==> src/rtl/apb_arb_pkg.sv <==
// Shared types and address map for the APB request arbiter.
// Covers the FSM state encoding and the legal register addresses of the control slave.
package apb_arb_pkg;

  typedef enum logic [2:0] {
    IDLE   = 3'd0,
    SETUP  = 3'd1,
    ACCESS = 3'd2,
    CAPT   = 3'd3,
    RESP   = 3'd4
  } state_t;

  localparam int unsigned CHK_AW = 64;

  localparam logic [CHK_AW-1:0] ADDR_CNTRL = 64'h0;
  localparam logic [CHK_AW-1:0] ADDR_REG1  = 64'h4;
  localparam logic [CHK_AW-1:0] ADDR_REG2  = 64'h8;
  localparam logic [CHK_AW-1:0] ADDR_REG3  = 64'hC;
  localparam logic [CHK_AW-1:0] ADDR_REG4  = 64'h10;

  // True only for the five word-aligned registers of the slave.
  function automatic logic addr_legal(input logic [CHK_AW-1:0] addr);
    return (addr == ADDR_CNTRL) || (addr == ADDR_REG1) || (addr == ADDR_REG2) ||
           (addr == ADDR_REG3)  || (addr == ADDR_REG4);
  endfunction

endpackage

==> src/rtl/rr_arbiter.sv <==
// Combinational round-robin arbiter: grants the first requester after the last-grant pointer.
module rr_arbiter #(
  parameter int unsigned NREQ = 2,
  parameter int unsigned IW   = (NREQ > 1) ? $clog2(NREQ) : 1
) (
  input  logic [NREQ-1:0] i_req,
  input  logic [IW-1:0]   i_ptr,
  output logic [NREQ-1:0] o_gnt,
  output logic [IW-1:0]   o_gnt_idx,
  output logic            o_any
);

  int unsigned w_dist;
  int unsigned w_best;

  // Distance of requester i from the pointer; the smallest nonzero step wins.
  always_comb begin
    w_dist    = 0;
    w_best    = NREQ;
    o_gnt_idx = '0;
    for (int unsigned i = 0; i < NREQ; i++) begin
      if (i_req[i]) begin
        w_dist = i + NREQ - 1 - 32'(i_ptr);
        if (w_dist >= NREQ) begin
          w_dist = w_dist - NREQ;
        end
        if (w_dist < w_best) begin
          w_best    = w_dist;
          o_gnt_idx = IW'(i);
        end
      end
    end
  end

  assign o_any = |i_req;
  assign o_gnt = o_any ? (NREQ'(1) << o_gnt_idx) : '0;

endmodule

==> src/rtl/apb_req_arbiter.sv <==
// Shares one APB register slave among NREQ requesters with round-robin arbitration.
// Slave has no pready and registers its read data, so reads take an extra capture cycle.
module apb_req_arbiter
  import apb_arb_pkg::*;
#(
  parameter int unsigned NREQ = 2,
  parameter int unsigned AW   = 32,
  parameter int unsigned DW   = 32
) (
  input  logic             pclk,
  input  logic             presetn,
  input  logic [NREQ-1:0]  req_valid,
  input  logic [NREQ-1:0]  req_write,
  input  logic [NREQ*AW-1:0] req_addr,
  input  logic [NREQ*DW-1:0] req_wdata,
  output logic [NREQ-1:0]  done,
  output logic [DW-1:0]    rsp_rdata,
  output logic             rsp_err,
  output logic             busy,
  output logic [AW-1:0]    paddr,
  output logic [DW-1:0]    pwdata,
  output logic             psel,
  output logic             penable,
  output logic             pwrite,
  input  logic [DW-1:0]    prdata
);

  localparam int unsigned IW = (NREQ > 1) ? $clog2(NREQ) : 1;

  state_t r_state;
  state_t w_state_nxt;

  logic [IW-1:0]   r_ptr;
  logic [NREQ-1:0] r_gnt;
  logic            r_psel;
  logic            r_penable;
  logic            r_pwrite;
  logic [AW-1:0]   r_paddr;
  logic [DW-1:0]   r_pwdata;
  logic [NREQ-1:0] r_done;
  logic [DW-1:0]   r_rsp_rdata;
  logic            r_rsp_err;
  logic            r_busy;

  logic [NREQ-1:0] w_gnt;
  logic [IW-1:0]   w_gnt_idx;
  logic            w_any;
  logic            w_sel_write;
  logic [AW-1:0]   w_sel_addr;
  logic [DW-1:0]   w_sel_wdata;
  logic            w_sel_legal;
  logic            w_grant;

  logic [IW-1:0]   w_ptr_nxt;
  logic [NREQ-1:0] w_gnt_nxt;
  logic            w_psel_nxt;
  logic            w_penable_nxt;
  logic            w_pwrite_nxt;
  logic [AW-1:0]   w_paddr_nxt;
  logic [DW-1:0]   w_pwdata_nxt;
  logic [NREQ-1:0] w_done_nxt;
  logic [DW-1:0]   w_rsp_rdata_nxt;
  logic            w_rsp_err_nxt;
  logic            w_busy_nxt;

  rr_arbiter #(
    .NREQ (NREQ),
    .IW   (IW)
  ) u_rr_arbiter (
    .i_req     (req_valid),
    .i_ptr     (r_ptr),
    .o_gnt     (w_gnt),
    .o_gnt_idx (w_gnt_idx),
    .o_any     (w_any)
  );

  // Mux the winning requester's payload.
  always_comb begin
    w_sel_write = 1'b0;
    w_sel_addr  = '0;
    w_sel_wdata = '0;
    for (int unsigned i = 0; i < NREQ; i++) begin
      if (w_gnt[i]) begin
        w_sel_write = req_write[i];
        w_sel_addr  = req_addr[i*AW +: AW];
        w_sel_wdata = req_wdata[i*DW +: DW];
      end
    end
  end

  assign w_sel_legal = addr_legal(CHK_AW'(w_sel_addr));
  assign w_grant     = (r_state == IDLE) && w_any;

  always_ff @(posedge pclk or negedge presetn) begin
    if (!presetn) begin
      r_state <= IDLE;
    end else begin
      r_state <= w_state_nxt;
    end
  end

  always_comb begin
    w_state_nxt = r_state;
    unique case (r_state)
      IDLE: begin
        if (w_any) begin
          w_state_nxt = w_sel_legal ? SETUP : RESP;
        end
      end
      SETUP:   w_state_nxt = ACCESS;
      ACCESS:  w_state_nxt = r_pwrite ? RESP : CAPT;
      CAPT:    w_state_nxt = RESP;
      RESP:    w_state_nxt = IDLE;
      default: w_state_nxt = IDLE;
    endcase
  end

  // Next values of the registered outputs, decoded from the upcoming state.
  always_comb begin
    w_ptr_nxt       = r_ptr;
    w_gnt_nxt       = r_gnt;
    w_psel_nxt      = 1'b0;
    w_penable_nxt   = 1'b0;
    w_pwrite_nxt    = r_pwrite;
    w_paddr_nxt     = r_paddr;
    w_pwdata_nxt    = r_pwdata;
    w_done_nxt      = '0;
    w_rsp_rdata_nxt = r_rsp_rdata;
    w_rsp_err_nxt   = r_rsp_err;
    w_busy_nxt      = (w_state_nxt != IDLE);

    w_psel_nxt    = (w_state_nxt == SETUP) || (w_state_nxt == ACCESS);
    w_penable_nxt = (w_state_nxt == ACCESS);

    if (w_grant) begin
      w_ptr_nxt       = w_gnt_idx;
      w_gnt_nxt       = w_gnt;
      w_rsp_rdata_nxt = '0;
      w_rsp_err_nxt   = !w_sel_legal;
      if (w_sel_legal) begin
        w_pwrite_nxt = w_sel_write;
        w_paddr_nxt  = w_sel_addr;
        w_pwdata_nxt = w_sel_wdata;
      end
    end

    if (r_state == CAPT) begin
      w_rsp_rdata_nxt = prdata;
    end

    if (w_state_nxt == RESP) begin
      w_done_nxt = (r_state == IDLE) ? w_gnt : r_gnt;
    end
  end

  always_ff @(posedge pclk or negedge presetn) begin
    if (!presetn) begin
      r_ptr       <= IW'(NREQ - 1);
      r_gnt       <= '0;
      r_psel      <= 1'b0;
      r_penable   <= 1'b0;
      r_pwrite    <= 1'b0;
      r_paddr     <= '0;
      r_pwdata    <= '0;
      r_done      <= '0;
      r_rsp_rdata <= '0;
      r_rsp_err   <= 1'b0;
      r_busy      <= 1'b0;
    end else begin
      r_ptr       <= w_ptr_nxt;
      r_gnt       <= w_gnt_nxt;
      r_psel      <= w_psel_nxt;
      r_penable   <= w_penable_nxt;
      r_pwrite    <= w_pwrite_nxt;
      r_paddr     <= w_paddr_nxt;
      r_pwdata    <= w_pwdata_nxt;
      r_done      <= w_done_nxt;
      r_rsp_rdata <= w_rsp_rdata_nxt;
      r_rsp_err   <= w_rsp_err_nxt;
      r_busy      <= w_busy_nxt;
    end
  end

  assign done      = r_done;
  assign rsp_rdata = r_rsp_rdata;
  assign rsp_err   = r_rsp_err;
  assign busy      = r_busy;
  assign paddr     = r_paddr;
  assign pwdata    = r_pwdata;
  assign psel      = r_psel;
  assign penable   = r_penable;
  assign pwrite    = r_pwrite;

endmodule
==> config.mk <==
export PLATFORM = asap7
export DESIGN_NAME = apb_req_arbiter
export DESIGN_NICKNAME = d
export VERILOG_FILES = /design/src/rtl/apb_arb_pkg.sv /design/src/rtl/rr_arbiter.sv /design/src/rtl/apb_req_arbiter.sv
export SDC_FILE = /design/constraint.sdc
export NUM_CORES = 1
export LEC_CHECK = 0
export ABC_CLOCK_PERIOD_IN_PS = 540
export BUFFER_PORTS_ARGS = -buffer_cell BUFx4_ASAP7_75t_R
export CORE_MARGIN = 1.2
export CORE_UTILIZATION = 45
export CORNER = TC
export DETAILED_ROUTE_END_ITERATION = 16
export GPL_TIMING_DRIVEN = 0
export PLACE_DENSITY = 0.76
export SKIP_CTS_REPAIR_TIMING = 1
export SLEW_MARGIN = 15
export SYNTH_ARGS = -nofsm -noshare
export SYNTH_HDL_FRONTEND = slang
export SYNTH_SLANG_ARGS = --single-unit
==> constraint.sdc <==
# times in ps, capacitances in fF
create_clock -name pclk -period 540 [get_ports pclk]
set_clock_uncertainty 15 [all_clocks]
set_input_delay 0 -clock pclk [delete_from_list [all_inputs] [get_ports pclk]]
set_output_delay 0 -clock pclk [all_outputs]
set_load 2 [all_outputs]
==> Flow_metrics.wiki, run 1 <==
{| class="wikitable"
! Metric !! Value
|-
| Nets@finish || about 1300
|-
| Min-Delay Path Depth || 4
|-
| Upper clock frequency limit || roughly 2.6 GHz
|-
| Vias per cell || 6.25
|-
| Final-report max-slew violation count || 0
|-
| Count of TritonRoute iterations in the first routing pass || 4
|-
| Number of register bits inferred by synthesis || roughly 110
|-
| Number of design rule violations left after detail routing || 0
|-
| Full die area || roughly 240 um2
|-
| Clock root buffer master || BUFx4_ASAP7_75t_R
|-
| WS Path Type || flop to flop
|-
| Clock latency of the later-clocked register in the worst-skew pair || approximately 67 ps
|-
| Num rows || 48
|-
| Beginning of the worst hold path || req_wdata[63]
|-
| Ordered cell list for the critical path || NAND2x1 -> BUFx2 -> AO32x1 -> AO221x1 -> BUFx2 -> BUFx2 -> OR3x1 -> BUFx2 -> OA21x2
|-
| Netlist cell types || 26
|-
| Fraction of final layout cells with drive strength greater than 1 || a little under three fifths
|-
| Vias in the first global route || about 6400
|-
| Startpoint of the worst register-to-register path || r_ptr
|-
| Total number of H-tree levels || 3
|-
| Failing checks || negative hold slack
|-
| Yosys warning count || 1
|-
| Worst reg2reg setup slack || between 150 and 200 ps
|-
| Number of standard cells after synthesis || 521
|-
| Worst ir drop on vdd || ~2300 uV
|-
| Initial Util || between 40% and 50%
|-
| Routed M2 length || 769 um
|-
| Endpoint required time on the critical path || approximately 580 ps
|-
| Post-route cell area || between 100 and 150 um2
|-
| Total routed wirelength || about 2400 um
|-
| Total I/O pin count || between 200 and 300
|-
| Sum of negative setup slack || 0 ps
|-
| Overall Global Routing Usage || 10.7%
|-
| Sinks on the clock net || around 110
|-
| Unrepaired setup endpoints after global routing || false
|-
| R2R Path End || pwdata[16]
|-
| DR WL M3 || approximately 1200 um
|-
| Setup-failing EPs final || 0
|-
| Most frequent standard cell in the layout excluding fill and tap cells || BUFx4_ASAP7_75t_R
|-
| Min Tclk post-route || 382 ps
|-
| Power per cell area || slightly below 7000 nW/um2
|-
| Worst Setup Slack, final || 158 ps
|-
| WHS || -14.3 ps
|-
| Area after detailed placement || ~110 um2
|-
| Area of the multi-input gates || around 28 um2
|-
| Die height || around 16 um
|-
| Die width || between 15 and 20 um
|-
| Max incr delay on CP || about 73 ps
|-
| Critical-path top delay cell || DFFASRHQNx1_ASAP7_75t_R
|-
| Fill cell total of the finished layout || roughly 730
|-
| Maximum number of buffers from clock root to sink || 2
|-
| Number of vias in the routed layout || 7591
|-
| CP arrival || 419 ps
|-
| Sequential standard cell area || 41.3 um2
|-
| Relative slew slack || between 60% and 70%
|-
| Largest cells by area after synthesis || DFFASRHQNx1_ASAP7_75t_R, OA21x2_ASAP7_75t_R, INVx1_ASAP7_75t_R
|-
| Crit. End Element || flop
|-
| Sequential fraction of the synthesis area || approximately 53%
|-
| M4 Routed Length || 370 um
|-
| Library cell occupying the most area in the post-synthesis netlist || DFFASRHQNx1_ASAP7_75t_R
|-
| Maximum number of pins on one net before global-route repair || between 100 and 150
|-
| Antenna-violating nets left || 0
|-
| Critical path launch point type || flop
|-
| Run status || complete, but fails checks
|-
| Avg Inst Size Synth || between 0.1 and 0.15 um2
|-
| Hold endpoint || pwdata[31]
|-
| Post-Place Worst Slack || roughly 170 ps
|-
| # diodes || 0
|-
| Number of max-cap violations || 0
|-
| Class of the tightest hold or removal check || primary input to flop
|-
| Post-route total power || between 0.0008 and 0.0009 W
|-
| Final hold vios || 40
|-
| Layout overhead on the synthesized area || 67.7%
|-
| Cell area after synthesis || ~78 um2
|-
| First-pass GRT wire length || between 3000 and 4000 um
|-
| Number of buffers created by CTS || 9
|-
| Routability congestion estimate || roughly 0.6
|-
| Number of port buffers || ~270
|-
| Placeable core region || ~170 um2
|-
| Top library cells by usage in the layout, fill and taps aside || BUFx4_ASAP7_75t_R, BUFx2_ASAP7_75t_R, INVx1_ASAP7_75t_R
|-
| Leakage power of the design || between 100 and 150 nW
|-
| Total gr overflow || 0
|-
| Highest fanout seen on the critical path || 10
|-
| Wirelength per Cell || roughly 2.0 um
|-
| Slew @ Worst Pin || 103 ps
|-
| HPWL after detailed placement || ~1800 um
|-
| Clock tree from TritonCTS || built
|-
| Final worst-path cycle share || 70.8%
|-
| Worst reg-to-reg path cell count || 9
|-
| Proportion of netlist area held by the largest area contributor || a little over half
|-
| Iteration-0 DRC count of the detailed router || 129
|-
| Most common cell on crit path || BUFx2_ASAP7_75t_R
|-
| Clock transition at path regs || just over 30 ps
|}
cells by family (layout without fill, tap and decap cells):
family | count (synthesis) | after routing | synth area share, %
and+or+nand+nor | 102 | 102 | 13.4
buffers and inverters | 149 | 638 | 10.7
other | 1 | 109 | 0.0564
DFF | 109 | 109 | 53.3
AOI/OAI and AO/OA | 160 | 160 | 22.5
routing by layer:
layer  global-route usage (%)  vias up  share of wire [%]
M1                          -     2818                  -
M2                       22.9     4031                 32
M3                       19.3      610                 48
M4                       6.56      130                 15
M5                       4.21        2                4.8
M6                          0        0                  0
M7                          0        -                  0
cells in the mapped netlist:
| cell type | instances |
|---|---|
| AND3x1_ASAP7_75t_R | 4 |
| AO32x1_ASAP7_75t_R | 40 |
| AND4x1_ASAP7_75t_R | 1 |
| BUFx12f_ASAP7_75t_R | 2 |
| AO22x1_ASAP7_75t_R | 1 |
| AO221x1_ASAP7_75t_R | 1 |
| BUFx4_ASAP7_75t_R | 1 |
| OR5x1_ASAP7_75t_R | 3 |
| BUFx6f_ASAP7_75t_R | 2 |
| OR3x1_ASAP7_75t_R | 42 |
| AND2x2_ASAP7_75t_R | 1 |
| OR4x1_ASAP7_75t_R | 11 |
| NOR2x2_ASAP7_75t_R | 21 |
| OA211x2_ASAP7_75t_R | 5 |
| BUFx3_ASAP7_75t_R | 8 |
| DFFASRHQNx1_ASAP7_75t_R | 109 |
| OA21x2_ASAP7_75t_R | 71 |
| OAI21x1_ASAP7_75t_R | 35 |
| OR2x2_ASAP7_75t_R | 7 |
| BUFx2_ASAP7_75t_R | 26 |
| AO21x1_ASAP7_75t_R | 6 |
| AOI21x1_ASAP7_75t_R | 1 |
| INVx1_ASAP7_75t_R | 110 |
| NAND2x1_ASAP7_75t_R | 2 |
| NOR2x1_ASAP7_75t_R | 10 |
| TIEHIx1_ASAP7_75t_R | 1 |
per-stage QoR:
stage               util [%]  cells
floorplan                  -    629
global placement        66.4    993
detailed placement      66.4    993
CTS                     67.6   1009
global route            76.8   1214
finish                  76.8   1214
power by group:
part	total (W)	internal (W)	switching (W)
sequential	0.000327	0.000286	0.0000419
clock	0.000139	0.0000571	0.0000821
combinational	0.000418	0.000231	0.000186
state kept, by name, indices dropped and copies added, names as in the netlist:
signal / cells
busy: 1
penable: 1
paddr: 32
r_state: 3
psel: 1
r_ptr: 1
rsp_err: 1
done: 2
pwrite: 1
rsp_rdata: 32
pwdata: 32
r_gnt: 2
area by class of cell:
class,instances,share of cell area [%]
Timing Repair Buffer,473,33.1
Sequential cell,109,31.8
Multi-Input combinational cell,262,21.5
Inverter,110,3.70
Tie cell,109,3.66
Buffer,39,2.70
Tap cell,96,2.15
Clock buffer,12,1.15
Clock inverter,4,0.347
critical path: cells and delay by family (launching register included):
family / cells / cell delay (ps)
AO/OA/AOI/OAI: 3 / 78
buffers and inverters: 4 / 138
flip-flops: 1 / 73
AND/OR/NAND/NOR: 2 / 61
how the worst max path moves through the flow:
stage                     startpoint         end  slack, ps
final                          r_ptr  pwdata[16]        158
after global routing           r_ptr  pwdata[16]        148
after CTS                 r_state[2]  pwdata[29]        167
after detailed placement  r_state[2]   paddr[24]        174
after global placement    r_state[2]    paddr[0]        175
after floorplan           r_state[2]    paddr[2]        198
(Power assumes the default switching activity.)
==> run 2, diff against run 1 <==
ABC_CLOCK_PERIOD_IN_PS = 360   (was 540)
clock period = 360 ps   (was 540 ps; I/O delays follow)
==> Flow_metrics.wiki, run 2 (synthesis gave the netlist of run 1 again) <==
{| class="wikitable"
! Metric !! Value
|-
| Run status || complete, but fails checks
|-
| Failing checks || negative hold slack
|-
| Vias per cell || 6.27 (+0.32%)
|-
| CP arrival || 382 ps (-37 ps)
|-
| Post-route cell area || 131 um2 (+0.50%)
|-
| Upper clock frequency limit || 2.89 GHz (+11%)
|-
| Antenna-violating nets left || 0 (unchanged)
|-
| Die width || 15.5 um (unchanged)
|-
| Clock network fraction of design power || 15.6% (about the same)
|-
| Full die area || 241 um2 (unchanged)
|-
| Total number of H-tree levels || 3 (unchanged)
|-
| Final hold vios || 36 (-10%)
|-
| Endpoint required time on the critical path || 396 ps (-181 ps)
|-
| Placeable core region || 169 um2 (unchanged)
|-
| Cell internal power dissipation || 0.000870 W (+52%)
|-
| Worst reg2reg setup slack || 14 ps (-143 ps)
|-
| R2R Path End || pwdata[11]
|-
| Worst ir drop on vdd || 3410 uV (+51%)
|-
| Total gr overflow || 0 (unchanged)
|-
| Final-report max-slew violation count || 0 (unchanged)
|-
| Sequential standard cell area || 41.3 um2 (unchanged)
|-
| Sum of negative setup slack || 0 ps (unchanged)
|-
| Setup-failing EPs final || 0 (unchanged)
|-
| Highest fanout seen on the critical path || 10 (unchanged)
|-
| Crit. End Element || flop
|-
| Slew @ Worst Pin || 102 ps (-0.567 ps)
|-
| Number of buffers created by CTS || 9 (unchanged)
|-
| Fraction of final layout cells with drive strength greater than 1 || 57.0% (+0.37 points)
|-
| DR WL M3 || 1170 um (+0.95%)
|-
| Routed M2 length || 761 um (-1.0%)
|-
| Clock transition at path regs || 31 ps (about the same)
|-
| WS Path Type || flop to flop
|-
| Switching Share || 35.0% (-0.083 points)
|-
| Count of TritonRoute iterations in the first routing pass || 3 (-1)
|-
| Maximum number of pins on one net before global-route repair || 110 (unchanged)
|-
| Fill cell total of the finished layout || 729 (-0.27%)
|-
| First-pass GRT wire length || 3330 um (unchanged)
|-
| Leakage power of the design || 118 nW (+0.31%)
|-
| Layout overhead on the synthesized area || 68.5%
|-
| WHS || -14.3 ps (+0.0303 ps)
|-
| Min-Delay Path Depth || 4 (unchanged)
|-
| Startpoint of the worst register-to-register path || r_ptr
|-
| Vias in the first global route || 6415 (unchanged)
|-
| Iteration-0 DRC count of the detailed router || 118 (-8.5%)
|-
| Class of the tightest hold or removal check || primary input to flop
|-
| Clock root buffer master || BUFx4_ASAP7_75t_R
|-
| Area after detailed placement || 112 um2 (unchanged)
|-
| Top library cells by usage in the layout, fill and taps aside || BUFx4_ASAP7_75t_R, BUFx2_ASAP7_75t_R, INVx1_ASAP7_75t_R
|-
| Hold endpoint || pwdata[31]
|-
| Core occupancy in the finished layout || 77.2% (+0.39 points)
|-
| Routability congestion estimate || 0.596 (unchanged)
|-
| Die height || 15.5 um (unchanged)
|-
| Worst reg-to-reg path cell count || 8 (-1)
|-
| Clock tree from TritonCTS || built
|-
| HPWL after detailed placement || 1750 um (unchanged)
|-
| Total routed wirelength || 2430 um (+0.66%)
|-
| Power per cell area || 10200 nW/um2 (+51%)
|-
| Part of the total power dissipated in combinational logic || 47.7% (+0.5 points)
|-
| Number of vias in the routed layout || 7647 (+0.74%)
|-
| Unrepaired setup endpoints after global routing || false
|-
| Nets@finish || 1284 (+0.39%)
|-
| Most frequent standard cell in the layout excluding fill and tap cells || BUFx4_ASAP7_75t_R
|-
| Sinks on the clock net || 109 (unchanged)
|-
| Net switching component of the power || 0.000469 W (+51%)
|-
| Area of the multi-input gates || 28.1 um2 (+0.63%)
|-
| Total I/O pin count || 269 (unchanged)
|-
| # diodes || 0 (unchanged)
|-
| Clock latency of the later-clocked register in the worst-skew pair || 67 ps (about the same)
|-
| Maximum number of buffers from clock root to sink || 2 (unchanged)
|-
| Critical path launch point type || flop
|-
| Initial Util || 45.8% (unchanged)
|-
| Min Tclk post-route || 346 ps (-36.6 ps)
|-
| Sequential share of power || 36.7% (-0.3 points)
|-
| Num rows || 48 (unchanged)
|-
| Final worst-path cycle share || 96.1% (+25 points)
|-
| Beginning of the worst hold path || req_wdata[63]
|-
| Number of max-cap violations || 0 (unchanged)
|-
| Relative slew slack || 68.0% (+0.18 points)
|-
| Number of design rule violations left after detail routing || 0 (unchanged)
|-
| Number of port buffers || 268 (unchanged)
|-
| M4 Routed Length || 385 um (+4.1%)
|-
| Worst Setup Slack, final || 14.2 ps (-143 ps)
|-
| Wirelength per Cell || 1.99 um (+0.25%)
|-
| Post-Place Worst Slack || -5.66 ps (-180 ps)
|-
| Overall Global Routing Usage || 10.7% (unchanged)
|}
run 2: changes by cell type in the layout (fill, tap and decap cells not counted), sizes merged:
cell / previous run / this run
BUF: 524 / 529
run 2: worst max-delay path, cell delays in order, from the launching register on:
cell                     delay (ps)
DFFASRHQNx1_ASAP7_75t_R          78
NAND2x2_ASAP7_75t_R              31
BUFx2_ASAP7_75t_R                38
AO32x1_ASAP7_75t_R               29
AO221x1_ASAP7_75t_R              29
BUFx3_ASAP7_75t_R                32
BUFx3_ASAP7_75t_R                32
OR3x1_ASAP7_75t_R                22
OA21x2_ASAP7_75t_R               22
run 2: per-stage QoR:
step / total power [W] / instances
after global placement: 0.00107 / 993
after detailed placement: 0.00108 / 993
after CTS: 0.00128 / 1009
final: 0.00134 / 1219
after floorplan: 0.000818 / 629
after global routing: 0.00138 / 1219
run 2: worst max path at each step:
stage                    start    endpoint  slack (ps)  cells past startpoint
finish                   r_ptr  pwdata[11]          14                      8
global route        r_state[1]  pwdata[29]           6                      8
CTS                 r_state[2]  pwdata[29]         -13                      8
detailed placement  r_state[2]   paddr[24]          -6                      9
global placement    r_state[2]    paddr[0]          -5                      9
floorplan           r_state[2]    paddr[2]          18                      8
run 2: layer usage:
metal	share of wire, %	track usage (%)
M7	0	0
M6	0	0
M5	4.6	4.21
M4	16	6.56
M3	48	19.3
M2	31	22.9
run 2: layout make-up:
cell class	instances	area share, %
clock inverters	4	0.346
flip-flops and latches	109	31.6
plain buffers	39	2.73
well taps	96	2.14
multi-input cells	262	21.5
clock buffers	12	1.15
repair buffers	478	33.2
tie cells	109	3.65
inverters	110	3.68
run 2: power by group through the flow:
stage          Clock, W  Combinational, W  Sequential [W]
6_report       0.000209          0.000639        0.000491
3_5_place_dp          0          0.000577        0.000502
3_3_place_gp          0          0.000572        0.000499
2_1_floorplan         0          0.000325        0.000493
4_1_cts        0.000211          0.000579        0.000492
5_1_grt        0.000222          0.000665        0.000497
==> run 3, diff against run 2 <==
CORE_MARGIN = 0.5   (was 1.2)
CORE_UTILIZATION = 35   (was 45)
PLACE_DENSITY = unset   (was 0.76)
==> Flow_metrics.wiki, run 3 (synthesis gave the netlist of run 1 again) <==
{| class="wikitable"
! Metric !! Value
|-
| # diodes || 0 (unchanged)
|-
| First-pass GRT wire length || 3150 um (-5.6%)
|-
| Clock root buffer master || BUFx4_ASAP7_75t_R
|-
| Max incr delay on CP || 78 ps (about the same)
|-
| Number of vias in the routed layout || 7386 (-3.4%)
|-
| Clock tree from TritonCTS || built
|-
| Worst ir drop on vdd || 3530 uV (+3.4%)
|-
| Total routed wirelength || 2190 um (-9.5%)
|-
| Final-report max-slew violation count || 0 (unchanged)
|-
| Maximum number of pins on one net before global-route repair || 110 (unchanged)
|-
| CP arrival || 391 ps (+9 ps)
|-
| Number of buffers created by CTS || 9 (unchanged)
|-
| Leakage power of the design || 118 nW (-0.57%)
|-
| Nets@finish || 1285 (+0.078%)
|-
| Wirelength per Cell || 1.78 um (-10%)
|-
| Cell internal power dissipation || 0.000845 W (-2.9%)
|-
| Fin cells || 1232 (+1.1%)
|-
| Vias in the first global route || 6426 (+0.17%)
|-
| Class of the tightest hold or removal check || primary input to flop
|-
| Overall Global Routing Usage || 9.88% (-0.79 points)
|-
| Cell count after placement || 1005 (+1.2%)
|-
| Power per cell area || 10100 nW/um2 (-1.3%)
|-
| Die height || 15.9 um (+2.3%)
|-
| Fraction of final layout cells with drive strength greater than 1 || 57.0% (about the same)
|-
| Iteration-0 DRC count of the detailed router || 129 (+9.3%)
|-
| Full die area || 252 um2 (+4.7%)
|-
| Final worst-path cycle share || 97.8% (+1.7 points)
|-
| Endpoint required time on the critical path || 399 ps (+3 ps)
|-
| Initial Util || 36.0% (-9.8 points)
|-
| Top library cells by usage in the layout, fill and taps aside || BUFx4_ASAP7_75t_R, BUFx2_ASAP7_75t_R, INVx1_ASAP7_75t_R
|-
| Sequential share of power || 36.9% (+0.2 points)
|-
| Number of port buffers || 268 (unchanged)
|-
| Family with the most delay on the worst path || buffers and inverters
|-
| Number of buffers and inverters on the critical path || 3 (unchanged)
|-
| Die width || 15.9 um (+2.3%)
|-
| Switching Share || 36.3% (+1.3 points)
|-
| Total number of H-tree levels || 3 (unchanged)
|-
| Setup-failing EPs final || 0 (unchanged)
|-
| Count of TritonRoute iterations in the first routing pass || 4 (+1)
|-
| Total I/O pin count || 269 (unchanged)
|-
| Number of max-cap violations || 0 (unchanged)
|-
| Most common cell on crit path || BUFx2_ASAP7_75t_R
|-
| Clock network fraction of design power || 15.3% (-0.3 points)
|-
| Clock transition at path regs || 33 ps (+2 ps)
|-
| Core occupancy in the finished layout || 60.8% (-16 points)
|-
| Clock latency of the later-clocked register in the worst-skew pair || 69 ps (+2 ps)
|-
| Placeable core region || 216 um2 (+27%)
|-
| Upper clock frequency limit || 2.84 GHz (-1.7%)
|-
| Total gr overflow || 0 (unchanged)
|-
| Number of design rule violations left after detail routing || 0 (unchanged)
|-
| Min Tclk post-route || 352 ps (+6.11 ps)
|-
| WHS || -16.1 ps (-1.82 ps)
|-
| Run status || complete, but fails checks
|-
| WS Path Type || flop to flop
|-
| Relative slew slack || 43.8% (-24 points)
|-
| HPWL after detailed placement || 1610 um (-8.2%)
|-
| Fill cell total of the finished layout || 1116 (+53%)
|-
| Num rows || 54 (+13%)
|-
| Net switching component of the power || 0.000481 W (+2.7%)
|-
| Critical-path top delay cell || DFFASRHQNx1_ASAP7_75t_R
|-
| Failing checks || negative hold slack
|-
| Antenna-violating nets left || 0 (unchanged)
|-
| Sinks on the clock net || 109 (unchanged)
|-
| Most frequent standard cell in the layout excluding fill and tap cells || BUFx4_ASAP7_75t_R
|-
| Final hold vios || 41 (+14%)
|-
| Highest fanout seen on the critical path || 10 (unchanged)
|-
| Slew @ Worst Pin || 180 ps (+77.4 ps)
|-
| Maximum number of buffers from clock root to sink || 2 (unchanged)
|-
| Ordered cell list for the critical path || NAND2x2 -> BUFx2 -> AO32x1 -> AO221x1 -> BUFx3 -> BUFx2 -> OR3x1 -> OA21x2
|-
| Part of the total power dissipated in combinational logic || 47.8% (about the same)
|-
| Unrepaired setup endpoints after global routing || true
|-
| Vias per cell || 6.00 (-4.4%)
|-
| Critical path launch point type || flop
|-
| Layout overhead on the synthesized area || 69.1%
|-
| Crit. End Element || flop
|-
| Routability congestion estimate || 0.576 (-3.3%)
|}
-- run 3: cell types whose count changed in the layout (fill, tap and decap cells not counted), sizes merged --
cell     before  now
BUF         529  527
CKINVDC       0    2
INV         114  115
-- run 3: power by group through the flow --
stage | Sequential (W) | Clock (W) | Combinational, W
finish | 0.000490 | 0.000203 | 0.000634
global route | 0.000495 | 0.000217 | 0.000663
CTS | 0.000491 | 0.000207 | 0.000578
detailed placement | 0.000501 | 0 | 0.000576
global placement | 0.000500 | 0 | 0.000573
floorplan | 0.000493 | 0 | 0.000325
-- run 3: routing by layer --
metal | track usage (%) | vias to the layer above | wire length [um]
M5 | 3.07 | 0 | 88
M2 | 21.7 | 3912 | 768
M1 | - | 2830 | -
M7 | 0 | - | 0
M6 | 0 | 0 | 0
M3 | 18.7 | 526 | 1070
M4 | 5.41 | 118 | 271
-- run 3: through the flow --
stage	power (W)	hold slack [ps]	cell area, um2	setup WS [ps]	setup TNS, ps
global placement	0.00107	19.7	113	-5.74	-248
detailed placement	0.00108	19.7	113	-8.42	-372
floorplan	0.000818	-41.7	82.3	18.3	0
global route	0.00137	-19.1	131	-1.56	-3.16
finish	0.00133	-16.1	131	8.08	0
CTS	0.00128	-65.1	115	-14.7	-660
-- run 3: cell type report --
cell class                 count  area, um2  area share [%]
buffer                        39       3.56            2.71
clock buffer                   9      0.919           0.700
clock inverter                 7       1.24           0.944
inverter                     110       4.81            3.67
multi-input combinational    262       28.1            21.4
sequential                   109       41.3            31.5
tap                          108       3.15            2.40
tie                          109       4.77            3.63
timing repair buffer         479       43.4            33.1
-- run 3: path summary, 6_finish.rpt --
path                       depth (start not counted)            end          start  slack, ps
max in group asynchronous                          7     pwdata[31]        presetn        162
min in group asynchronous                          5  rsp_rdata[15]        presetn          6
hold / removal                                     4     pwdata[31]  req_wdata[63]        -16
hold reg to reg                                    1        rsp_err        rsp_err         41
setup reg to reg                                   8      pwdata[3]          r_ptr          8
setup / recovery                                   8      pwdata[3]          r_ptr          8
-- run 3: worst register-to-register path, stage by stage, from the launching register on --
cell	delay, ps
DFFASRHQNx1_ASAP7_75t_R	78
NAND2x2_ASAP7_75t_R	31
BUFx2_ASAP7_75t_R	39
AO32x1_ASAP7_75t_R	30
AO221x1_ASAP7_75t_R	30
BUFx3_ASAP7_75t_R	33
BUFx2_ASAP7_75t_R	37
OR3x1_ASAP7_75t_R	23
OA21x2_ASAP7_75t_R	22
